$ cat src/rtl/circle_plotter_pkg.sv
// circle_plotter_pkg
// Shared definitions for the circle plotter slice.
//   - DEFAULT_SCREEN_W / DEFAULT_SCREEN_H : default visible raster size (160x120)
//   - state_t                             : plotter FSM states
//   - clipCheck()                         : true when a signed pixel lies on screen
package circle_plotter_pkg;

  localparam int DEFAULT_SCREEN_W = 160;
  localparam int DEFAULT_SCREEN_H = 120;

  // The eight octant states are encoded consecutively, so the octant index
  // is simply the state value minus OCT0.
  typedef enum logic [3:0] {
    IDLE   = 4'd0,
    CLEAR  = 4'd1,
    INIT   = 4'd2,
    OCT0   = 4'd3,
    OCT1   = 4'd4,
    OCT2   = 4'd5,
    OCT3   = 4'd6,
    OCT4   = 4'd7,
    OCT5   = 4'd8,
    OCT6   = 4'd9,
    OCT7   = 4'd10,
    UPDATE = 4'd11,
    DONE   = 4'd12
  } state_t;

  function automatic logic clipCheck(input int px, input int py, input int w, input int h);
    return (px >= 0) && (px < w) && (py >= 0) && (py < h);
  endfunction

endpackage

$ cat src/rtl/circle_plotter_if.sv
// circle_plotter_if
// Request/response and pixel-port bundle between the key/switch decode logic,
// the circle plotter and the VGA adapter.
//   Requests  : start, clear, xc, yc, radius, colour_in
//   Status    : busy, done
//   Pixel port: x, y, colour, plot
// Modports: master drives requests and observes the rest; slave is the plotter.
interface circle_plotter_if #(
  parameter int XW = 8,
  parameter int YW = 7,
  parameter int CW = 3,
  parameter int RW = 7
);

  logic          start;
  logic          clear;
  logic [XW-1:0] xc;
  logic [YW-1:0] yc;
  logic [RW-1:0] radius;
  logic [CW-1:0] colour_in;
  logic          busy;
  logic          done;
  logic [XW-1:0] x;
  logic [YW-1:0] y;
  logic [CW-1:0] colour;
  logic          plot;

  modport master (
    output start, clear, xc, yc, radius, colour_in,
    input  busy, done, x, y, colour, plot
  );

  modport slave (
    input  start, clear, xc, yc, radius, colour_in,
    output busy, done, x, y, colour, plot
  );

endinterface

$ cat src/rtl/circle_octant_gen.sv
// circle_octant_gen
// Combinational octant mapper: turns the centre and the current midpoint
// offsets (cx, cy) into one of the eight symmetric circle points and flags
// whether it lands on screen.
//   xc_i, yc_i  : circle centre (unsigned)
//   cx_i, cy_i  : midpoint offsets (unsigned)
//   octant_i    : 0..7, selects the symmetric point
//   px_o, py_o  : signed point, two bits wider than the screen coordinates
//   onScreen_o  : point is inside the visible raster
module circle_octant_gen
  import circle_plotter_pkg::*;
#(
  parameter int SCREEN_W = DEFAULT_SCREEN_W,
  parameter int SCREEN_H = DEFAULT_SCREEN_H,
  parameter int XW       = 8,
  parameter int YW       = 7,
  parameter int RW       = 7
) (
  input  logic [XW-1:0]        xc_i,
  input  logic [YW-1:0]        yc_i,
  input  logic [RW-1:0]        cx_i,
  input  logic [RW-1:0]        cy_i,
  input  logic [2:0]           octant_i,
  output logic signed [XW+1:0] px_o,
  output logic signed [YW+1:0] py_o,
  output logic                 onScreen_o
);

  logic [RW-1:0]        aSel;
  logic [RW-1:0]        bSel;
  logic signed [XW+1:0] xcS;
  logic signed [XW+1:0] aS;
  logic signed [YW+1:0] ycS;
  logic signed [YW+1:0] bS;

  // Octants 4..7 swap the roles of cx and cy; bit 0 negates the x offset
  // and bit 1 negates the y offset, which reproduces the fixed emission order.
  always_comb begin
    aSel       = octant_i[2] ? cy_i : cx_i;
    bSel       = octant_i[2] ? cx_i : cy_i;
    xcS        = $signed({2'b00, xc_i});
    ycS        = $signed({2'b00, yc_i});
    aS         = $signed({{(XW+2-RW){1'b0}}, aSel});
    bS         = $signed({{(YW+2-RW){1'b0}}, bSel});
    px_o       = octant_i[0] ? (xcS - aS) : (xcS + aS);
    py_o       = octant_i[1] ? (ycS - bS) : (ycS + bS);
    onScreen_o = clipCheck(int'(px_o), int'(py_o), SCREEN_W, SCREEN_H);
  end

endmodule

$ cat src/rtl/circle_plotter.sv
// circle_plotter
// Midpoint circle rasteriser with a full-screen clear mode, feeding the VGA
// adapter pixel port at most one pixel per clock. All outputs are registered
// and reflect the current FSM state.
//   CLOCK_50 : system clock, rising edge
//   resetn   : synchronous, active-low reset
//   bus      : slave side of circle_plotter_if (start/clear/centre/radius/colour
//              in, busy/done and x/y/colour/plot out)
module circle_plotter
  import circle_plotter_pkg::*;
#(
  parameter int SCREEN_W     = DEFAULT_SCREEN_W,
  parameter int SCREEN_H     = DEFAULT_SCREEN_H,
  parameter int XW           = 8,
  parameter int YW           = 7,
  parameter int CW           = 3,
  parameter int RW           = 7,
  parameter int CLEAR_COLOUR = 0
) (
  input logic             CLOCK_50,
  input logic             resetn,
  circle_plotter_if.slave bus
);

  localparam int DW = RW + 4;
  localparam logic signed [DW-1:0] D_ONE   = DW'(1);
  localparam logic signed [DW-1:0] D_THREE = DW'(3);
  localparam logic signed [DW-1:0] D_SIX   = DW'(6);
  localparam logic signed [DW-1:0] D_TEN   = DW'(10);
  localparam logic [XW-1:0] X_LAST = XW'(SCREEN_W - 1);
  localparam logic [YW-1:0] Y_LAST = YW'(SCREEN_H - 1);

  state_t               state_q;
  logic [XW-1:0]        xc_q;
  logic [YW-1:0]        yc_q;
  logic [RW-1:0]        radius_q;
  logic [CW-1:0]        colourLatch_q;
  logic [RW-1:0]        cx_q;
  logic [RW-1:0]        cy_q;
  logic signed [DW-1:0] d_q;
  logic [XW-1:0]        x_q;
  logic [YW-1:0]        y_q;
  logic [CW-1:0]        colourOut_q;
  logic                 plot_q;
  logic                 busy_q;
  logic                 done_q;

  logic [RW-1:0]        cxNext_d;
  logic [RW-1:0]        cyNext_d;
  logic signed [DW-1:0] dNext_d;
  logic [2:0]           octNext_d;
  logic                 loopAgain_d;
  logic [3:0]           stateOffset;
  logic signed [DW-1:0] cxS, cyS, rS, cxNextS, cyNextS;
  logic signed [XW+1:0] pxGen;
  logic signed [YW+1:0] pyGen;
  logic                 onScreenGen;

  assign bus.x      = x_q;
  assign bus.y      = y_q;
  assign bus.colour = colourOut_q;
  assign bus.plot   = plot_q;
  assign bus.busy   = busy_q;
  assign bus.done   = done_q;

  assign stateOffset = 4'(state_q) - 4'(OCT0);
  assign cxS         = $signed({{(DW-RW){1'b0}}, cx_q});
  assign cyS         = $signed({{(DW-RW){1'b0}}, cy_q});
  assign rS          = $signed({{(DW-RW){1'b0}}, radius_q});

  // The loop test runs on signed copies so that cy stepping below zero
  // (radius 0) ends the draw instead of wrapping around.
  assign cxNextS     = cxS + D_ONE;
  assign cyNextS     = d_q[DW-1] ? cyS : (cyS - D_ONE);
  assign loopAgain_d = (cyNextS >= cxNextS);

  // Values that cx/cy/d take after this cycle, plus the octant that the next
  // cycle will emit. Pixel outputs are registered, so the octant generator is
  // fed with the upcoming state's operands rather than the current ones.
  always_comb begin
    cxNext_d  = cx_q;
    cyNext_d  = cy_q;
    dNext_d   = d_q;
    octNext_d = 3'(stateOffset + 4'd1);
    case (state_q)
      INIT: begin
        cxNext_d  = '0;
        cyNext_d  = radius_q;
        dNext_d   = D_THREE - (rS <<< 1);
        octNext_d = 3'd0;
      end
      UPDATE: begin
        cxNext_d  = cxNextS[RW-1:0];
        cyNext_d  = cyNextS[RW-1:0];
        dNext_d   = d_q[DW-1] ? (d_q + (cxS <<< 2) + D_SIX)
                              : (d_q + ((cxS - cyS) <<< 2) + D_TEN);
        octNext_d = 3'd0;
      end
      default: ;
    endcase
  end

  circle_octant_gen #(
    .SCREEN_W (SCREEN_W),
    .SCREEN_H (SCREEN_H),
    .XW       (XW),
    .YW       (YW),
    .RW       (RW)
  ) uOctGen (
    .xc_i       (xc_q),
    .yc_i       (yc_q),
    .cx_i       (cxNext_d),
    .cy_i       (cyNext_d),
    .octant_i   (octNext_d),
    .px_o       (pxGen),
    .py_o       (pyGen),
    .onScreen_o (onScreenGen)
  );

  // Plotter FSM with registered outputs. During CLEAR the scan position lives
  // directly in the x/y output registers.
  always_ff @(posedge CLOCK_50) begin
    if (!resetn) begin
      state_q       <= IDLE;
      xc_q          <= '0;
      yc_q          <= '0;
      radius_q      <= '0;
      colourLatch_q <= '0;
      cx_q          <= '0;
      cy_q          <= '0;
      d_q           <= '0;
      x_q           <= '0;
      y_q           <= '0;
      colourOut_q   <= '0;
      plot_q        <= 1'b0;
      busy_q        <= 1'b0;
      done_q        <= 1'b0;
    end else begin
      case (state_q)
        IDLE: begin
          plot_q <= 1'b0;
          done_q <= 1'b0;
          if (bus.start) begin
            busy_q <= 1'b1;
            if (bus.clear) begin
              state_q     <= CLEAR;
              x_q         <= '0;
              y_q         <= '0;
              colourOut_q <= CW'(CLEAR_COLOUR);
              plot_q      <= 1'b1;
            end else begin
              state_q       <= INIT;
              xc_q          <= bus.xc;
              yc_q          <= bus.yc;
              radius_q      <= bus.radius;
              colourLatch_q <= bus.colour_in;
            end
          end
        end
        CLEAR: begin
          if ((x_q == X_LAST) && (y_q == Y_LAST)) begin
            state_q <= DONE;
            plot_q  <= 1'b0;
            busy_q  <= 1'b0;
            done_q  <= 1'b1;
          end else if (x_q == X_LAST) begin
            x_q <= '0;
            y_q <= y_q + 1'b1;
          end else begin
            x_q <= x_q + 1'b1;
          end
        end
        INIT, UPDATE: begin
          cx_q <= cxNext_d;
          cy_q <= cyNext_d;
          d_q  <= dNext_d;
          if ((state_q == INIT) ? (cyNext_d >= cxNext_d) : loopAgain_d) begin
            state_q     <= OCT0;
            x_q         <= pxGen[XW-1:0];
            y_q         <= pyGen[YW-1:0];
            colourOut_q <= colourLatch_q;
            plot_q      <= onScreenGen;
          end else begin
            state_q <= DONE;
            plot_q  <= 1'b0;
            busy_q  <= 1'b0;
            done_q  <= 1'b1;
          end
        end
        OCT0, OCT1, OCT2, OCT3, OCT4, OCT5, OCT6: begin
          state_q     <= state_t'(4'(state_q) + 4'd1);
          x_q         <= pxGen[XW-1:0];
          y_q         <= pyGen[YW-1:0];
          colourOut_q <= colourLatch_q;
          plot_q      <= onScreenGen;
        end
        OCT7: begin
          state_q <= UPDATE;
          plot_q  <= 1'b0;
        end
        DONE: begin
          state_q <= IDLE;
          done_q  <= 1'b0;
        end
        default: begin
          state_q <= IDLE;
          plot_q  <= 1'b0;
          busy_q  <= 1'b0;
          done_q  <= 1'b0;
        end
      endcase
    end
  end

endmodule

$ cat src/flat_wrapper.sv
// flat-port wrapper written by rule: the top's interface ports become plain ports
module circle_plotter_flat import circle_plotter_pkg::*;
#(
  parameter int SCREEN_W     = DEFAULT_SCREEN_W,
  parameter int SCREEN_H     = DEFAULT_SCREEN_H,
  parameter int XW           = 8,
  parameter int YW           = 7,
  parameter int CW           = 3,
  parameter int RW           = 7,
  parameter int CLEAR_COLOUR = 0
)
  (CLOCK_50, resetn, bus_start, bus_clear, bus_xc, bus_yc, bus_radius, bus_colour_in, bus_busy, bus_done, bus_x, bus_y, bus_colour, bus_plot);
  circle_plotter_if #(.XW(XW), .YW(YW), .CW(CW), .RW(RW)) bus_i ();
  input logic CLOCK_50;
  input logic resetn;
  input wire logic [$bits(bus_i.start)-1:0] bus_start;
  input wire logic [$bits(bus_i.clear)-1:0] bus_clear;
  input wire logic [$bits(bus_i.xc)-1:0] bus_xc;
  input wire logic [$bits(bus_i.yc)-1:0] bus_yc;
  input wire logic [$bits(bus_i.radius)-1:0] bus_radius;
  input wire logic [$bits(bus_i.colour_in)-1:0] bus_colour_in;
  output wire logic [$bits(bus_i.busy)-1:0] bus_busy;
  output wire logic [$bits(bus_i.done)-1:0] bus_done;
  output wire logic [$bits(bus_i.x)-1:0] bus_x;
  output wire logic [$bits(bus_i.y)-1:0] bus_y;
  output wire logic [$bits(bus_i.colour)-1:0] bus_colour;
  output wire logic [$bits(bus_i.plot)-1:0] bus_plot;
  assign bus_i.start = bus_start;
  assign bus_i.clear = bus_clear;
  assign bus_i.xc = bus_xc;
  assign bus_i.yc = bus_yc;
  assign bus_i.radius = bus_radius;
  assign bus_i.colour_in = bus_colour_in;
  assign bus_busy = bus_i.busy;
  assign bus_done = bus_i.done;
  assign bus_x = bus_i.x;
  assign bus_y = bus_i.y;
  assign bus_colour = bus_i.colour;
  assign bus_plot = bus_i.plot;
  circle_plotter #(.SCREEN_W(SCREEN_W), .SCREEN_H(SCREEN_H), .XW(XW), .YW(YW), .CW(CW), .RW(RW), .CLEAR_COLOUR(CLEAR_COLOUR)) u_core (.CLOCK_50(CLOCK_50), .resetn(resetn), .bus(bus_i));
endmodule
$ cat config.mk
export PLATFORM = asap7
export DESIGN_NAME = circle_plotter_flat
export DESIGN_NICKNAME = d
export VERILOG_FILES = /design/src/rtl/circle_plotter_pkg.sv /design/src/rtl/circle_plotter_if.sv /design/src/rtl/circle_octant_gen.sv /design/src/rtl/circle_plotter.sv /design/src/flat_wrapper.sv
export SDC_FILE = /design/constraint.sdc
export NUM_CORES = 1
export LEC_CHECK = 0
export BUFFER_PORTS_ARGS = -buffer_cell BUFx2_ASAP7_75t_R
export CAP_MARGIN = 20
export CORE_MARGIN = 1
export CORE_UTILIZATION = 35
export CORNER = TC
export CTS_CLUSTER_DIAMETER = 25
export DETAILED_ROUTE_END_ITERATION = 8
export GPL_TIMING_DRIVEN = 0
export HOLD_SLACK_MARGIN = 12.0
export PLACE_DENSITY = 0.5
export SYNTH_ARGS = -nofsm -noshare
export SYNTH_HDL_FRONTEND = slang
export SYNTH_SLANG_ARGS = --single-unit
$ cat constraint.sdc
# times in ps, capacitances in fF
create_clock -name CLOCK_50 -period 2020 [get_ports CLOCK_50]
set_input_delay 101 -clock CLOCK_50 [delete_from_list [all_inputs] [get_ports CLOCK_50]]
set_output_delay 101 -clock CLOCK_50 [all_outputs]
set_load 2 [all_outputs]
$ cat asap7_excerpts/config.mk
# Excerpt of asap7/config.mk
# The design's config.mk overrides what is set with ?=.
export DONT_USE_CELLS          = *x1p*_ASAP7* *xp*_ASAP7*
export DONT_USE_CELLS          += SDF* ICG*
export PLACE_DENSITY ?= 0.60
export MIN_ROUTING_LAYER       ?= M2
export MIN_CLK_ROUTING_LAYER   ?= M4
export MAX_ROUTING_LAYER       ?= M7
$ cat asap7_excerpts/tech.lef
# Excerpt of asap7/lef/asap7_tech_1x_201209.lef
LAYER M1
  TYPE ROUTING ;
  DIRECTION VERTICAL ;
  PITCH 0.036 ;
  WIDTH 0.018 ;
END M1
LAYER M2
  TYPE ROUTING ;
  DIRECTION HORIZONTAL ;
  WIDTH 0.018 ;
  PITCH 0.045 0.036 ;
END M2
LAYER M3
  TYPE ROUTING ;
  DIRECTION VERTICAL ;
  PITCH 0.036 ;
  WIDTH 0.018 ;
END M3
LAYER M4
  TYPE ROUTING ;
  DIRECTION HORIZONTAL ;
  PITCH 0.048 ;
  WIDTH 0.024 ;
END M4
LAYER M5
  TYPE ROUTING ;
  DIRECTION VERTICAL ;
  PITCH 0.048 ;
  WIDTH 0.024 ;
END M5
LAYER M6
  TYPE ROUTING ;
  DIRECTION HORIZONTAL ;
  PITCH 0.064 ;
  WIDTH 0.032 ;
END M6
LAYER M7
  TYPE ROUTING ;
  DIRECTION VERTICAL ;
  PITCH 0.064 ;
  WIDTH 0.032 ;
  TYPE ROUTING ;
  DIRECTION VERTICAL ;
END M7
# Excerpt of asap7/lef/asap7sc7p5t_28_R_1x_220121a.lef
SITE asap7sc7p5t
  CLASS CORE ;
  SIZE 0.054 BY 0.270 ;
END asap7sc7p5t
$ cat asap7_excerpts/setRC.tcl
# Excerpt of asap7/setRC.tcl
# kohm/um and fF/um, for estimates until the routed wires are extracted.
set_layer_rc -layer M2 -resistance 4.62311E-02 -capacitance 1.84542E-01
set_layer_rc -layer M3 -resistance 3.63251E-02 -capacitance 1.53955E-01
set_layer_rc -layer M4 -resistance 2.03083E-02 -capacitance 1.89434E-01
set_layer_rc -layer M5 -resistance 1.93005E-02 -capacitance 1.71593E-01
set_layer_rc -layer M6 -resistance 1.18619E-02 -capacitance 1.76146E-01
set_layer_rc -layer M7 -resistance 1.25311E-02 -capacitance 1.47030E-01
set_wire_rc -signal -resistance 3.23151E-02 -capacitance 1.73323E-01
set_wire_rc -clock -resistance 5.13971E-02 -capacitance 1.44549E-01
$ cat asap7_excerpts/cells.lib
/* Excerpt of the cell library that the flow read, with its values unchanged. Cells: for some kinds
   of gate, the type with the most total area after synthesis (run 1). Some cells of the worst setup
   path after synthesis (run 1) are included. Some of that path's arcs have their delay table, with
   only the index points near the path's slews and loads. Of an arc's conditions, only those that
   set its delay on the path are kept. Further tables are examples, with their first few index
   points only. All files have the units and conditions of the first. Other cells, attributes and
   tables are omitted. */
/* asap7/lib/NLDM/asap7sc7p5t_AO_RVT_TT_nldm_211120.lib.gz */
library (asap7sc7p5t_AO_RVT_TT_nldm_211120) {
  delay_model : table_lookup;
  capacitive_load_unit (1,ff);
  leakage_power_unit : "1pW";
  time_unit : "1ps";
  voltage_unit : "1V";
  nom_temperature : 25;
  nom_voltage : 0.7;
  operating_conditions (PVT_0P7V_25C) {
    process : 1;
    temperature : 25;
    voltage : 0.7;
  }
  lu_table_template (delay_template_7x7_x1) {
    variable_1 : input_net_transition;
    variable_2 : total_output_net_capacitance;
  }
  cell (AO21x1_ASAP7_75t_R) {
    area : 0.08748;
    leakage_power () {
      value : 121.333;
    }
    pin (Y) {
      direction : output;
      function : "(A1 * A2) + (B)";
    }
    pin (A1) {
      direction : input;
      capacitance : 0.556025;
    }
    pin (A2) {
      direction : input;
      capacitance : 0.57002;
    }
    pin (B) {
      direction : input;
      capacitance : 0.570737;
    }
  }
  cell (AO31x2_ASAP7_75t_R) {
    area : 0.23328;
    pin (Y) {
      direction : output;
      function : "(A1 * A2 * A3) + (B)";
      timing () {
        related_pin : "A2";
        timing_sense : positive_unate;
        timing_type : combinational;
        cell_rise (delay_template_7x7_x1) {
          index_1 ("10, 20");
          index_2 ("1.44, 2.88, 5.76");
          values ( \
            "22.2094, 25.8761, 32.2361", \
            "24.5437, 28.2019, 34.5711" \
          );
        }
      }
    }
    pin (A1) {
      direction : input;
      capacitance : 1.10756;
    }
    pin (A2) {
      direction : input;
      capacitance : 1.03094;
    }
    pin (A3) {
      direction : input;
      capacitance : 1.02065;
    }
    pin (B) {
      direction : input;
      capacitance : 0.911775;
    }
  }
}
/* asap7/lib/NLDM/asap7sc7p5t_INVBUF_RVT_TT_nldm_220122.lib.gz */
library (asap7sc7p5t_INVBUF_RVT_TT_nldm_211120) {
  lu_table_template (delay_template_7x7_x1) {
    variable_1 : input_net_transition;
    variable_2 : total_output_net_capacitance;
  }
  cell (INVx1_ASAP7_75t_R) {
    area : 0.04374;
    pin (Y) {
      direction : output;
      function : "!A";
      timing () {
        related_pin : "A";
        timing_sense : negative_unate;
        timing_type : combinational;
        cell_fall (delay_template_7x7_x1) {
          index_1 ("10, 20, 40");
          index_2 ("1.44, 2.88");
          values ( \
            "10.1596, 14.8368", \
            "13.3743, 18.4017", \
            "17.8226, 24.5832" \
          );
        }
      }
    }
    pin (A) {
      direction : input;
      capacitance : 0.619928;
    }
  }
}
/* asap7/lib/NLDM/asap7sc7p5t_OA_RVT_TT_nldm_211120.lib.gz */
library (asap7sc7p5t_OA_RVT_TT_nldm_211120) {
  lu_table_template (delay_template_7x7_x1) {
    variable_1 : input_net_transition;
    variable_2 : total_output_net_capacitance;
  }
  power_lut_template (power_template_7x7_x1) {
    variable_1 : input_transition_time;
    variable_2 : total_output_net_capacitance;
  }
  cell (OA211x2_ASAP7_75t_R) {
    area : 0.11664;
    leakage_power () {
      value : 158.446;
    }
    pin (Y) {
      direction : output;
      function : "(A1 * B * C) + (A2 * B * C)";
      internal_power () {
        related_pin : "C";
        when : "(!A1 * A2 * B)";
        rise_power (power_template_7x7_x1) {
          index_1 ("5, 10");
          index_2 ("1.44, 2.88, 5.76");
          values ( \
            "0.182451, 0.188444, 0.196101", \
            "0.18054, 0.186668, 0.194851" \
          );
        }
      }
    }
    pin (A1) {
      direction : input;
      capacitance : 0.488092;
    }
    pin (A2) {
      direction : input;
      capacitance : 0.516908;
    }
    pin (B) {
      direction : input;
      capacitance : 0.393812;
    }
    pin (C) {
      direction : input;
      capacitance : 0.404454;
    }
  }
  cell (OA222x2_ASAP7_75t_R) {
    area : 0.17496;
    pin (Y) {
      direction : output;
      function : "(A1 * B1 * C1) + (A1 * B1 * C2) + (A1 * B2 * C1) + (A1 * B2 * C2) + (A2 * B1 * C1) + (A2 * B1 * C2) + (A2 * B2 * C1) + (A2 * B2 * C2)";
      timing () {
        related_pin : "C1";
        timing_sense : positive_unate;
        timing_type : combinational;
        when : "(!A1 * A2 * !B1 * B2 * !C2)";
        cell_rise (delay_template_7x7_x1) {
          index_1 ("5, 10, 20");
          index_2 ("1.44, 2.88");
          values ( \
            "33.9749, 38.3959", \
            "35.0559, 39.4947", \
            "36.9046, 41.3196" \
          );
        }
      }
    }
    pin (A1) {
      direction : input;
      capacitance : 0.589071;
    }
    pin (A2) {
      direction : input;
      capacitance : 0.54543;
    }
    pin (B1) {
      direction : input;
      capacitance : 0.544597;
    }
    pin (B2) {
      direction : input;
      capacitance : 0.498912;
    }
    pin (C1) {
      direction : input;
      capacitance : 0.548482;
    }
    pin (C2) {
      direction : input;
      capacitance : 0.515187;
    }
  }
}
/* asap7/lib/NLDM/asap7sc7p5t_SEQ_RVT_TT_nldm_220123.lib */
library (asap7sc7p5t_SEQ_RVT_TT_nldm_220123) {
  lu_table_template (delay_template_7x7) {
    variable_1 : input_net_transition;
    variable_2 : total_output_net_capacitance;
  }
  power_lut_template (passive_power_template_7x1) {
    variable_1 : input_transition_time;
  }
  cell (DFFHQNx1_ASAP7_75t_R) {
    area : 0.2916;
    leakage_power () {
      value : 229.737;
    }
    pin (QN) {
      direction : output;
      function : "IQN";
      timing () {
        related_pin : "CLK";
        timing_sense : non_unate;
        timing_type : rising_edge;
        cell_fall (delay_template_7x7) {
          index_1 ("5, 10");
          index_2 ("2.88, 5.76");
          values ( \
            "58.9449, 71.3712", \
            "60.6831, 73.1098" \
          );
        }
      }
    }
    pin (CLK) {
      direction : input;
      capacitance : 0.474736;
      internal_power () {
        when : "(!D * !QN)";
        fall_power (passive_power_template_7x1) {
          index_1 ("5, 10");
          values ( \
            "0.573837, 0.570405" \
          );
        }
      }
    }
    pin (D) {
      direction : input;
      capacitance : 0.558822;
    }
    ff (IQN,IQNN) {
      clocked_on : "CLK";
      next_state : "!D";
    }
  }
}
/* asap7/lib/NLDM/asap7sc7p5t_SIMPLE_RVT_TT_nldm_211120.lib.gz */
library (asap7sc7p5t_SIMPLE_RVT_TT_nldm_211120) {
  lu_table_template (delay_template_7x7_x1) {
    variable_1 : input_net_transition;
    variable_2 : total_output_net_capacitance;
  }
  cell (AND3x1_ASAP7_75t_R) {
    area : 0.08748;
    pin (Y) {
      direction : output;
      function : "(A * B * C)";
      timing () {
        related_pin : "B";
        timing_sense : positive_unate;
        timing_type : combinational;
        cell_rise (delay_template_7x7_x1) {
          index_1 ("40, 80");
          index_2 ("0.72, 1.44, 2.88");
          values ( \
            "30.2558, 34.1009, 40.6426", \
            "36.0929, 39.9638, 46.6283" \
          );
        }
      }
    }
    pin (A) {
      direction : input;
      capacitance : 0.589755;
    }
    pin (B) {
      direction : input;
      capacitance : 0.553015;
    }
    pin (C) {
      direction : input;
      capacitance : 0.55229;
    }
  }
  cell (FAx1_ASAP7_75t_R) {
    area : 0.20412;
    leakage_power () {
      value : 212.189;
    }
    pin (CON) {
      direction : output;
      function : "(!A * !B) + (!A * !CI) + (!B * !CI)";
      timing () {
        related_pin : "B";
        timing_sense : negative_unate;
        timing_type : combinational;
        when : "(!A * CI)";
        cell_rise (delay_template_7x7_x1) {
          index_1 ("10, 20");
          index_2 ("1.44, 2.88, 5.76");
          values ( \
            "27.8644, 39.2851, 61.7625", \
            "31.0582, 42.4856, 65.0766" \
          );
        }
      }
    }
    pin (SN) {
      direction : output;
      function : "(A * B * !CI) + (A * !B * CI) + (!A * B * CI) + (!A * !B * !CI)";
    }
    pin (A) {
      direction : input;
      capacitance : 1.82696;
    }
    pin (B) {
      direction : input;
      capacitance : 1.99671;
    }
    pin (CI) {
      direction : input;
      capacitance : 1.49446;
    }
  }
  cell (XNOR2x2_ASAP7_75t_R) {
    area : 0.16038;
    leakage_power () {
      value : 236.537;
    }
    pin (Y) {
      direction : output;
      function : "(A * B) + (!A * !B)";
      timing () {
        related_pin : "B";
        timing_sense : positive_unate;
        timing_type : combinational;
        when : "A";
        cell_fall (delay_template_7x7_x1) {
          index_1 ("10, 20");
          index_2 ("1.44, 2.88, 5.76");
          values ( \
            "27.3931, 31.0147, 36.94", \
            "29.8218, 33.4497, 39.3716" \
          );
        }
      }
      timing () {
        related_pin : "B";
        timing_sense : negative_unate;
        timing_type : combinational;
        when : "!A";
        cell_fall (delay_template_7x7_x1) {
          index_1 ("10, 20");
          index_2 ("1.44, 2.88");
          values ( \
            "35.6131, 39.2336", \
            "38.2382, 41.883" \
          );
        }
      }
    }
    pin (A) {
      direction : input;
      capacitance : 0.972655;
    }
    pin (B) {
      direction : input;
      capacitance : 0.940348;
    }
  }
}
# After elaboration in Yosys (flattened, before gate mapping)
# Index checks and enable logic that the tools add are counted.
# W data, S select, Z words.
# word_totals
reg_bits	75
elab_cells	126
output_inout_bits	21
# classes
muxes	43
magnitude_cmp	6
bitwise	4
eq_ne	21
n_addsub	17
n_reduce_logical	21
# ops
op	n
$mux W7	7
$mux W8	5
$pmux W8 S4	1
$pmux W7 S2	2
$pmux W7 S4	1
$mux W11	2
$pmux W11 S2	1
$eq A4 B4 Y1 const B	5
$pmux W4 S5	1
$eq A4 B3 Y1 const B	4
$sub A7 B7 Y8	2
$mux W3	4
$mux W4	3
$add A11 B10 Y11	1
$add A11 B11 Y11	1
$add A11 B4 Y11 const B	1
$add A11 B5 Y11 const B	1
$ge A11 B11 Y1	1
$ge A10 B1 Y1 const B	1
$lt A10 B9 Y1 const B	1
$mux W10	1
$add A8 B7 Y9	1
$ge A9 B1 Y1 const B	1
$lt A9 B8 Y1 const B	1
39 further kinds	63

# Depth between registers and ports, before layout
# Gate-level depths: netlist (run 1).
# logic_depth
ltp_word	12
depth_mapped	25

# Cells and area by module
# Synthesis (run 1) repeated with hierarchy kept, for this count alone.
# unflattened
hier_cells	921
hier_area_um2	108.475
# by_module_without_submodules
mod	cells_per_inst	instances	area_per_inst_um2	seq_area_each_um2
circle_plotter	675	1	82.012	21.578
circle_octant_gen	246	1	26.463	0.000

# Least setup slack after synthesis (run 1)
# Ideal clock, no wire load.
# synth_timing
kind	reg2reg
startpoint	register u_core.state_q[0]
endpoint	register u_core.plot_q (netlist: u_core.bus.plot)
required_time_ps	2013.2
synth_period_minus_slack_ps	711.3
stages_incl_launch_ff	24
arrival_ps	704.5
slack_ps	1308.7
path_cell_list	DFFHQNx1 > BUFx12f > XOR2x2 > OR3x1 > BUFx2 > AOI21x1 > OA222x2 > AND2x2 > AO21x1 > FAx1 > INVx1 > AO31x2 > AO31x2 > INVx1 > FAx1 > AND3x1 > AO21x1 > XNOR2x2 > XNOR2x2 > AND2x2 > OA211x2 > AO21x1 > OA221x2 > OA211x2
# synth_between
elab_chain_cells	12
elab_cells_between_ends	41
cone_classes	add/sub: 6; order compare: 5; eq/ne: 12; mux: 10; bitwise: 1; reduce/logical: 7
# synth_lines
item	line_no	rtl
start: declaration	circle_plotter.sv:33	state_t state_q;
start signal: assignment	circle_plotter.sv:191	state_q <= state_t'(4'(state_q) + 4'd1);
$sub A3 B2 Y3 (tied with other cells)	circle_plotter.sv:66	assign stateOffset = 4'(state_q) - 4'(OCT0);
$add A3 B1 Y3 or $reduce_or A2 Y1 (tied branches)	--	
$mux W3	circle_plotter.sv:85	case (state_q)
$mux W7	circle_octant_gen.sv:39	aSel = octant_i[2] ? cy_i : cx_i;
$add A8 B7 Y9 or $sub A8 B7 Y9 (tied branches)	circle_octant_gen.sv:45	px_o = octant_i[0] ? (xcS - aS) : (xcS + aS);
$mux W10	circle_octant_gen.sv:45	
$ge A10 B1 Y1 or $lt A10 B9 Y1 (tied branches)	circle_plotter_pkg.sv:30	return (px >= 0) && (px < w) && (py >= 0) && (py < h);
$logic_and A1 B1 Y1 (3 in series)	circle_plotter_pkg.sv:30	
$mux W1	circle_plotter.sv:177	if ((state_q == INIT) ? (cyNext_d >= cxNext_d) : loopAgain_d) begin
$pmux W1 S5	circle_plotter.sv:139	case (state_q)
end signal: assignment	circle_plotter.sv:182	plot_q <= onScreenGen;
end signal: assignment	circle_plotter.sv:195	plot_q <= onScreenGen;
end: declaration	circle_plotter.sv:44	logic plot_q;
# Several ways; a longest one is shown, not always the timed one.
# A chain may end at the register's enable or synchronous reset.

# Worst setup path in the final report (run 1)
# Same ends and word-level chain as after synthesis.

# Use of the excerpt's cells after synthesis (run 1)
# synth_cells_by_type
cell	n	area_um2
DFFHQNx1	74	21.578
OA211x2	66	7.698
XNOR2x2	47	7.538
AO21x1	74	6.474
FAx1	23	4.695
INVx1	94	4.112
AO31x2	11	2.566
AND3x1	29	2.537
OA222x2	3	0.525
other types (39)	385	41.043
total	806	98.765

# Cell delays on the worst setup path before layout (run 1)
# Ideal clock, no wire load.
# synth_launch
kind	reg2reg
launch_clock_arrival_ps	0.0
# synth_path_arcs
cell	pins	edges	in_slew_ps	load_cap_fF	cell_delay_ps	t_out_ps
DFFHQNx1	CLK to QN	rise to fall	0.0	4.37	63.6	63.6
BUFx12f	A to Y	fall to fall	44.4	10.48	30.5	94.1
XOR2x2	A to Y	fall to fall	12.8	1.62	28.9	123.0
OR3x1	C to Y	fall to fall	12.5	2.92	39.3	162.3
BUFx2	A to Y	fall to fall	26.4	7.22	36.6	198.9
AOI21x1	B to Y	fall to rise	28.6	0.55	15.8	214.7
OA222x2	C1 to Y	rise to rise	17.3	2.11	38.5	253.1
AND2x2	B to Y	rise to rise	18.9	0.56	21.6	274.7
AO21x1	B to Y	rise to rise	8.7	3.65	27.0	301.7
FAx1	A to CON	rise to fall	36.0	2.62	33.7	335.4
INVx1	A to Y	fall to rise	47.3	1.66	23.3	358.7
AO31x2	A1 to Y	rise to rise	26.8	1.03	25.5	384.2
AO31x2	A2 to Y	rise to rise	12.4	1.74	23.5	407.8
INVx1	A to Y	rise to fall	14.7	2.00	13.5	421.3
FAx1	B to CON	fall to rise	16.6	1.72	32.2	453.5
AND3x1	B to Y	rise to rise	54.0	0.56	31.5	484.9
AO21x1	B to Y	rise to rise	12.5	0.94	17.2	502.1
XNOR2x2	B to Y	rise to fall	13.4	1.80	37.4	539.5
XNOR2x2	B to Y	fall to fall	13.6	0.47	25.8	565.4
AND2x2	A to Y	fall to fall	8.7	0.40	19.0	584.3
OA211x2	C to Y	fall to fall	6.7	0.57	35.1	619.4
AO21x1	B to Y	fall to fall	12.6	0.90	23.5	642.9
OA221x2	B2 to Y	fall to fall	11.1	0.49	31.0	673.9
OA211x2	A1 to Y	fall to fall	10.5	0.56	30.6	704.5
# synth_capture
arrival_ps	704.5
required_time_ps	2013.2
slack_ps	1308.7

==> flow_metrics.py, run 1 <==
metrics = {
    "run_status": {
        "outcome": "completed",
    },
    "route": {
        "wl_mm": 2.560,
        "via_per_inst": 7.628,
        "drc_errors": 0,
        "drtIter0Drc": 122,
        "postRouteAntennaNets": 0,
        "vias": 7567,
        "drtPass1Iterations": 4,
        "wl_per_cell_microns": 2.581,
    },
    "timing": {
        "setup_violations": 0,
        "max_freq_ghz": 1.271,
        "tightest_slew_ps": 116.0,
        "maxSlewViolCount": 0,
        "fin_ws_ps": 1233,
        "finalCriticalPeriod_ps": 786.8,
        "rsz0062_at_grt": "no",
        "skew_ps": 5.678,
        "fin_crit_sh_pct": 38.95,
        "max_slew_margin_pct": 63.75,
        "hold_violations": 0,
        "finalSetupTns_ps": 0,
    },
    "logic_synthesis": {
        "yosys-top-cells-area": "DFFHQNx1, OA211x2, XNOR2x2",
        "syn_nets": 858,
        "yosysTopAreaCell": "DFFHQNx1",
        "syn_inst": 806,
        "synth_top_area_share_pct": 21.85,
        "syn_area_sq_um": 98.77,
        "ys_ff_latch": 74,
        "yosys_warnings": 1,
        "synth_cell_type_count": 48,
        "ys_async_sr_fraction_pct": 0,
        "synth_flop_cell": "DFFHQNx1",
        "yosysSeqAreaShare_pct": 21.85,
        "syn_avg_cell_area_sq_um": 0.1225,
    },
    "grt": {
        "grt_pass1_wl_mm": 3.838,
        "grt_pass1_vias": 6803,
        "busiest_layer": "M2",
        "grt_use_m2_pct": 22.90,
        "use_m3_pct": 17.17,
        "grt.total_usage_pct": 8.925,
        "use_m4_pct": 2.198,
        "grt_max_degree": 13,
        "overflow": 0,
    },
    "layout": {
        "drive_above_1_share_pct": 43.79,
        "layout.cells.non_filler": 992,
        "num_antenna_cells": 0,
        "fillers": 1429,
        "nNetsFinal": 917,
        "utilization_pct": 38.96,
        "seq_area_sq_um": 21.58,
        "multi_input_area_sq_um": 68.28,
        "syn2layout_area_growth_pct": 8.768,
    },
    "cts": {
        "clockBufferDepth": 2,
        "cts-buffers-inserted": 9,
        "cts-root-buf": "BUFx4",
        "cts_num_sinks": 74,
        "clk_latency_ps": 67,
        "ctsHoldBuffers": 0,
        "cts_setup_buffers": 0,
        "path_clk_slew_ps": 26,
        "h-tree-depth": 3,
        "cts_resized": 0,
        "tritoncts": "built",
    },
    "critical_path": {
        "crit_arrival_ps": 851,
        "end_kind": "flop",
        "worstPathRequired_ps": 2084,
        "worstPathMaxFanout": 10,
        "critPathKind": "flop to flop",
        "start_kind": "flop",
    },
    "floorplan": {
        "dieWidth_microns": 18.80,
        "rows": 61,
        "start_util_pct": 35.82,
        "die_area_sq_um": 353.4,
        "die_y_microns": 18.80,
        "io_pins": 50,
        "core_area_sq_um": 275.7,
    },
    "placed_design": {
        "pre_cts_slack_ps": 1245,
        "place.port_buffers": 48,
        "globalplace.congestion": 0.5725,
        "dp_cells": 976,
        "dpl.hpwl_mm": 2.009,
    },
    "pwr": {
        "power_density_nw_per_um2": 4229,
        "max-vdd-ir-drop_mv": 1.239,
        "p_leak_nw": 100.8,
    },
    "min_path": {
        "min_path_type": "primary input to flop",
    },
    "job": {
        "drv_cap": 0,
    },
}
[synthesized netlist by cell type, drive strengths merged, types with 21 or more instances]
library cell,instances
INV,97
OR2,21
NAND2,45
AND3,29
OA211,66
OR3,27
OA21,29
XNOR2,51
AND2,38
DFFHQN,74
NOR2,28
BUF,53
AO21,76
FA,23
[cell type report]
class	instances	share of cell area, %
Inverter	97	4.031
Sequential cell	74	20.09
Clock buffer	13	1.249
Tap cell	122	3.312
Timing Repair Buffer	48	3.257
Multi-Input combinational cell	582	63.56
Buffer	53	4.262
Clock inverter	3	0.2443
[critical path, cell delays in order, from the launching register on]
cell and delay, ps:
DFFHQNx1 74, BUFx12f 32, XOR2x2 30, OR3x1 43, BUFx2 45, AOI21x1 20, OA222x2 40, AND2x2 22
AO21x1 35, FAx1 40, INVx1 25, AO31x2 26, AO31x2 25, INVx1 14, FAx1 36, AND3x1 33
AO21x1 18, XNOR2x2 39, XNOR2x2 27, AND2x2 19, OA211x2 35, AO21x1 27, OA221x2 36, OA211x2 32
[layout by cell type (no fill, tap or decap), types with 3 or more instances in the layout]
cell type,instances
INVx1,94
BUFx2,89
AO21x1,74
DFFHQNx1,74
OA211x2,66
XNOR2x2,47
NAND2x1,45
AND2x2,37
AND3x1,29
OA21x2,29
OR3x1,27
NOR2x1,27
FAx1,23
OR2x2,21
MAJx2,19
XOR2x2,14
AO32x1,14
AO221x1,13
AOI21x1,12
AO31x2,11
OAI21x1,10
BUFx4,9
BUFx3,8
AND4x1,8
OR4x1,6
AOI22x1,5
OA22x2,5
AO22x1,5
XNOR2x1,4
NAND3x1,4
AOI221x1,4
BUFx6f,3
OA222x2,3
OR5x1,3
BUFx4f,3
[flip-flops by register name, indices dropped and copies added, names as in the netlist]
name	cells
u_core.bus.plot	1
u_core.cx_q	7
u_core.bus.y	7
u_core.d_q	10
u_core.xc_q	8
u_core.bus.colour	3
u_core.radius_q	7
u_core.colourLatch_q	3
u_core.bus.busy	1
u_core.state_q	4
u_core.bus.x	8
u_core.yc_q	7
u_core.bus.done	1
u_core.cy_q	7
[logic make-up (layout without fill, tap and decap cells)]
family          after synthesis  after routing  synth area share (%)
simple gates                213            213                 19.78
buf+inv                     150            214                 9.020
fa+ha+maj                    42             42                 7.278
compound gates              262            262                 31.46
flops                        74             74                 21.85
xor+xnor                     65             65                 10.61
[report_power, final]
part,total (mW),internal [mW],leakage (nW),switching [mW]
clock network,0.0286,0.0119,1.86,0.0166
logic,0.351,0.176,82.5,0.175
registers,0.0748,0.0643,16.5,0.0105
total,0.454,0.252,101,0.202
[per-layer routing]
| layer | up-vias | wire length [microns] |
|---|---|---|
| M7 | - | 0 |
| M5 | 0 | 32 |
| M3 | 382 | 1188 |
| M4 | 34 | 189 |
| M2 | 4251 | 1148 |
| M6 | 0 | 0 |
| M1 | 2900 | - |
[path summary, 6_finish.rpt]
check / cells after the start / to / start / slack (ps)
max: 23 / u_core.bus.plot / u_core.state_q[0] / 1233
min: 2 / u_core.yc_q[1] / bus_yc[1] / 63
max reg2reg: 23 / u_core.bus.plot / u_core.state_q[0] / 1233
min reg2reg: 2 / u_core.bus.busy / u_core.bus.busy / 75
[per-stage QoR]
| stage | power (mW) | cell area (sq um) | hold WS, ps |
|---|---|---|---|
| after CTS | 0.4554 | 107.4 | 59.29 |
| after global placement | 0.4279 | 105.8 | 76.01 |
| after global routing | 0.4735 | 107.4 | 56.84 |
| final | 0.4543 | 107.4 | 63.20 |
| after detailed placement | 0.4267 | 105.8 | 75.31 |
| after floorplan | 0.3823 | 98.76 | 73.47 |
Power figures use the tool's default switching activity.
==> inputs of run 2 (changes only) <==
ABC_AREA = 1   (was not set)
PLACE_DENSITY = 0.52   (was 0.5)
clock period = 630 ps   (was 2020 ps; I/O delays follow)
==> flow_metrics.py, run 2 <==
metrics = {
    "run_status": {
        "outcome": "completed",
    },
    "critical_path": {
        "end_kind": "flop",
        "reg2reg_slack_ps": 27,
        "cp_slowest_cell": "FAx1",
        "crit_arrival_ps": 666,
        "start_kind": "flop",
        "critPathKind": "flop to flop",
        "max_stage_delay_ps": 74,
        "worstPathMaxFanout": 8,
        "worstPathRequired_ps": 693,
        "r2r_cells": 19,
        "r2r-start": "u_core.cx_q[0]",
        "cp_cell_sequence": "BUFx2 > INVx1 > NOR2x1 > FAx1 > INVx1 > AO22x1 > OA22x2 > AO21x1 > AO21x1 > FAx1 > XOR2x2 > AO21x1 > OA22x2 > FAx1 > INVx1 > OR3x1 > AO32x1 > NAND2x1 > AOI221x1",
        "r2r_end": "u_core.d_q[10]",
    },
    "layout": {
        "final_cell_mix": "INVx1, BUFx2, NOR2x1",
        "top_register": "u_core.d_q",
        "nNetsFinal": 1070,
        "final_common_cell": "INVx1",
        "drive_above_1_share_pct": 31.96,
        "syn2layout_area_growth_pct": 11.11,
        "layout.cells.non_filler": 1151,
        "largest_register_ffs": 10,
        "num_antenna_cells": 0,
    },
    "cts": {
        "clk_latency_ps": 69,
        "cts_num_sinks": 74,
        "clockBufferDepth": 2,
        "tritoncts": "built",
        "path_clk_slew_ps": 30,
        "h-tree-depth": 3,
        "cts-root-buf": "BUFx4",
        "cts-buffers-inserted": 9,
    },
    "timing": {
        "max_freq_ghz": 1.659,
        "max_slew_margin_pct": 72.13,
        "setup_violations": 0,
        "finalSetupTns_ps": 0,
        "maxSlewViolCount": 0,
        "rsz0062_at_grt": "no",
        "finalCriticalPeriod_ps": 602.9,
        "fin_crit_sh_pct": 95.70,
        "hold_violations": 0,
        "tightest_slew_ps": 89.20,
        "skew_ps": 5.838,
    },
    "floorplan": {
        "dieWidth_microns": 19.42,
        "start_util_pct": 35.34,
        "die_y_microns": 19.42,
        "die_area_sq_um": 377.0,
        "core_area_sq_um": 300.5,
        "rows": 64,
        "io_pins": 50,
    },
    "grt": {
        "overflow": 0,
        "grt_pass1_wl_mm": 3.933,
        "grt_pass1_vias": 7371,
        "grt_max_degree": 17,
        "grt.total_usage_pct": 8.240,
    },
    "logic_synthesis": {
        "syn_inst": 930,
        "syn_area_sq_um": 106.2,
        "synthMostInstantiatedCell": "INVx1",
        "ys_async_sr_fraction_pct": 0,
        "synthTopCellsByCount": "INVx1, NOR2x1, NAND2x1",
        "ys_ff_latch": 74,
        "yosysTopAreaCell": "DFFHQNx1",
        "synth_cell_type_count": 35,
        "syn_avg_cell_area_sq_um": 0.1142,
        "yosys_warnings": 1,
        "synth_flop_cell": "DFFHQNx1",
        "yosysSeqAreaShare_pct": 20.32,
        "yosys-top-cells-area": "DFFHQNx1, NOR2x1, AOI21x1",
        "syn_nets": 982,
        "synth_top_area_share_pct": 20.32,
    },
    "route": {
        "drtPass1Iterations": 2,
        "wl_mm": 2.535,
        "via_per_inst": 6.882,
        "drc_errors": 0,
        "wirelength_m2_mm": 1.097,
        "drtIter0Drc": 148,
        "wl_per_cell_microns": 2.202,
        "vias": 7921,
        "postRouteAntennaNets": 0,
        "route.m3.wl_mm": 1.270,
        "route.m4.wl_microns": 129,
    },
    "min_path": {
        "min_path_type": "primary input to flop",
        "hold_depth": 4,
        "hold_end": "u_core.bus.plot",
        "hold_path_startpoint": "bus_clear",
    },
    "placed_design": {
        "dp_cells": 1106,
        "place.port_buffers": 48,
        "dpl.hpwl_mm": 2.061,
        "globalplace.congestion": 0.5514,
    },
    "pwr": {
        "power_density_nw_per_um2": 9574,
        "max-vdd-ir-drop_mv": 2.050,
        "p_leak_nw": 109.4,
    },
    "job": {
        "drv_cap": 0,
    },
}
==> run 2: layout make-up <==
| class | count | area, sq um |
|---|---|---|
| tap | 128 | 3.732 |
| inverter | 136 | 6.109 |
| clock inverter | 7 | 1.458 |
| fill | 1587 | 182.5 |
| timing repair buffer | 77 | 5.642 |
| sequential | 74 | 21.61 |
| multi-input combinational | 672 | 74.64 |
| buffer | 48 | 3.864 |
| clock buffer | 9 | 0.9185 |
==> run 2: where the power goes <==
part	total (mW)	switching, mW	internal, mW
Clock	0.102	0.0673	0.0344
Sequential	0.234	0.0324	0.202
Combinational	0.793	0.464	0.329
Total	1.13	0.564	0.565
==> run 2: what timing repair did <==
action / 4_1_cts / 5_1_grt
gates resized for setup: 1 / 2
hold endpoints to repair: 21 / 2
endpoints found under the setup margin: 1 / 4
setup buffers: 0 / 2
hold buffers: 25 / 2
pin swaps: 0 / 1
==> run 2: how the worst max path moves through the flow <==
stage	from	end	slack (ps)	cells after the start
3_3_place_gp	u_core.state_q[1]	u_core.bus.plot	-3	18
2_1_floorplan	u_core.state_q[1]	u_core.bus.plot	55	18
4_1_cts	u_core.state_q[2]	u_core.bus.plot	9	21
5_1_grt	u_core.cx_q[0]	u_core.d_q[10]	2	19
3_5_place_dp	u_core.state_q[1]	u_core.bus.plot	-1	18
6_report	u_core.cx_q[0]	u_core.d_q[10]	27	19
==> run 2: stage by stage <==
| step | total power, mW | hold slack (ps) | area, sq um | utilization [%] | worst slack (ps) |
|---|---|---|---|---|---|
| after floorplan | 0.9262 | 51.38 | 106.2 | - | 54.58 |
| after global placement | 1.030 | 53.41 | 113.4 | 37.74 | -3.157 |
| after detailed placement | 1.028 | 53.24 | 113.4 | 37.74 | -1.187 |
| after CTS | 1.132 | 12.11 | 117.6 | 39.15 | 8.953 |
| after global routing | 1.178 | 12.02 | 118.0 | 39.26 | 1.972 |
| final | 1.129 | 14.31 | 118.0 | 39.26 | 27.11 |
==> run 2: logic make-up after synthesis <==
logic type	share of synthesized area, %
simple gates	28.69
compound gates	30.42
buf+inv	9.379
flops	20.32
xor+xnor	6.647
fa+ha+maj	4.545
==> run 2: critical path: cells and delay by family, from the launching register on <==
kind,cells,cell delay [ps]
AO/OA/AOI/OAI,8,209
adder cells (fa/ha/maj),3,122
buffers and inverters,4,105
AND/OR/NAND/NOR,3,64
flip-flops,1,52
XOR/XNOR,1,43
==> run 2: metal layers <==
metal / share of wire [%] / vias up / GRT usage, %
M1: - / 3195 / -
M2: 43 / 4434 / 19.61
M3: 50 / 256 / 17.21
M4: 5.1 / 36 / 1.383
M5: 1.5 / 0 / 1.445
M6: 0 / 0 / 0
M7: 0 / - / 0
==> inputs of run 3 (changes only) <==
CORE_ASPECT_RATIO = 0.5   (was not set)
MAX_ROUTING_LAYER = M5   (was not set)
PLACE_DENSITY = 0.57   (was 0.52)
==> flow_metrics.py, run 3 (synthesized netlist as in run 2, its figures left out) <==
metrics = {
    "layout": {
        "nNetsFinal": 1048,
        "largest_register_ffs": 10,
        "num_antenna_cells": 0,
        "post-route-cell-area_sq_um": 115.6,
        "layout.cells.non_filler": 1091,
        "fillers": 1559,
        "top_register": "u_core.d_q",
        "syn2layout_area_growth_pct": 8.843,
        "final_cell_mix": "INVx1, NOR2x1, BUFx2",
        "final_common_cell": "INVx1",
        "drive_above_1_share_pct": 30.47,
    },
    "pwr": {
        "p_int_mw": 0.6064,
        "max-vdd-ir-drop_mv": 2.141,
        "sw_frac_of_total_pct": 48.08,
        "finalPower_mw": 1.168,
        "pwr-share-comb_pct": 68.0,
        "p_switching_mw": 0.5617,
        "seq_power_share_pct": 20.2,
        "power_density_nw_per_um2": 10110,
        "clkPwrFrac_pct": 11.7,
        "p_leak_nw": 109.5,
    },
    "route": {
        "route.m4.wl_microns": 149,
        "route.m3.wl_mm": 1.235,
        "drtIter0Drc": 118,
        "drc_errors": 0,
        "wl_per_cell_microns": 2.346,
        "wl_mm": 2.560,
        "via_per_inst": 7.436,
        "vias": 8113,
        "drtPass1Iterations": 4,
        "wirelength_m2_mm": 1.126,
        "postRouteAntennaNets": 0,
    },
    "min_path": {
        "min_path_type": "primary input to flop",
    },
    "cts": {
        "path_clk_slew_ps": 18,
        "h-tree-depth": 3,
        "cts_num_sinks": 74,
        "tritoncts": "built",
        "cts-root-buf": "BUFx8",
        "clockBufferDepth": 2,
        "clk_latency_ps": 57,
        "cts-buffers-inserted": 9,
    },
    "floorplan": {
        "dieWidth_microns": 26.63,
        "io_pins": 50,
        "rows": 45,
        "die_y_microns": 14.32,
        "start_util_pct": 35.57,
        "die_area_sq_um": 381.2,
        "core_area_sq_um": 298.5,
    },
    "grt": {
        "grt_pass1_wl_mm": 3.874,
        "grt_pass1_vias": 7200,
        "use_m4_pct": 1.722,
        "grt_max_degree": 14,
        "busiest_layer": "M2",
        "grt.total_usage_pct": 10.56,
        "use_m3_pct": 16.17,
        "grt_use_m2_pct": 19.92,
        "overflow": 0,
    },
    "placed_design": {
        "place.port_buffers": 48,
        "globalplace.congestion": 0.6554,
        "dp_cells": 1068,
        "dpl.hpwl_mm": 2.060,
        "postPlaceCellArea_sq_um": 112.3,
    },
    "timing": {
        "fin_crit_sh_pct": 97.04,
        "setup_violations": 0,
        "hold_violations": 0,
        "max_freq_ghz": 1.636,
        "rsz0062_at_grt": "no",
        "tightest_slew_ps": 90.06,
        "maxSlewViolCount": 0,
        "finalCriticalPeriod_ps": 611.3,
        "skew_ps": 3.258,
        "max_slew_margin_pct": 71.86,
    },
    "critical_path": {
        "start_kind": "flop",
        "worstPathRequired_ps": 674,
        "worstPathMaxFanout": 10,
        "critPathKind": "flop to flop",
        "end_kind": "flop",
        "crit_arrival_ps": 656,
        "reg2reg_slack_ps": 19,
    },
    "job": {
        "drv_cap": 0,
    },
    "run_status": {
        "outcome": "completed",
    },
}
==> run 3: final timing paths <==
kind                                        start               to  cells past startpoint
worst min-delay path                       resetn  u_core.bus.x[4]                      3
worst max register to register  u_core.state_q[1]  u_core.bus.plot                     18
worst min register to register    u_core.bus.done  u_core.bus.done                      1
worst max-delay path            u_core.state_q[1]  u_core.bus.plot                     18
==> run 3: final cells by class <==
type	instances	area, sq um	area share [%]
repair buffers	55	4.039	3.495
clock inverters	4	0.3499	0.3028
flip-flops and latches	74	21.61	18.70
well taps	90	2.624	2.271
plain buffers	48	3.864	3.343
clock buffers	12	2.333	2.019
inverters	136	6.109	5.286
multi-input cells	672	74.64	64.58
==> run 3: layer usage <==
metal	share of wire [%]	vias up
M5	1.9	0
M1	-	3151
M2	44	4544
M4	5.8	60
M6	0	0
M3	48	358
M7	0	-
==> run 3: power by group through the flow <==
stage,Combinational [mW],Clock [mW],Sequential (mW)
2_1_floorplan,0.689,0,0.237
3_3_place_gp,0.783,0,0.241
3_5_place_dp,0.787,0,0.241
4_1_cts,0.791,0.139,0.236
5_1_grt,0.831,0.143,0.238
6_report,0.795,0.137,0.236
==> run 3: per-stage QoR <==
stage / hold slack (ps) / setup TNS [ps] / setup slack (ps) / util [%]
after floorplan: 51.38 / 0 / 54.58 / -
after global placement: 52.71 / 0 / 2.058 / 37.62
after detailed placement: 52.82 / -3.267 / -3.267 / 37.62
after CTS: 12.02 / 0 / 14.39 / 38.57
after global routing: 22.39 / 0 / 0.04402 / 38.71
final: 23.89 / 0 / 18.67 / 38.71
==> run 3: what timing repair did <==
item	4_1_cts	5_1_grt
pin swaps	0	2
gates resized for setup	1	2
cloned	0	0
endpoints found under the hold margin	2	3
hold buffers	2	3
setup endpoints to repair	1	3
setup buffers	0	2
==> run 3: worst max-delay path: stages, from the launching register on <==
cell,delay (ps)
DFFHQNx2,79
NOR2x2,26
INVx3,16
NOR2x2,26
BUFx2,52
AOI221x1,56
AO21x1,50
FAx1,51
NOR2x1,27
OAI21x1,28
FAx1,33
AND3x1,26
AO21x1,23
XOR2x2,31
INVx1,13
OAI21x1,13
NAND2x1,14
NAND2x1,14
AOI21x1,13
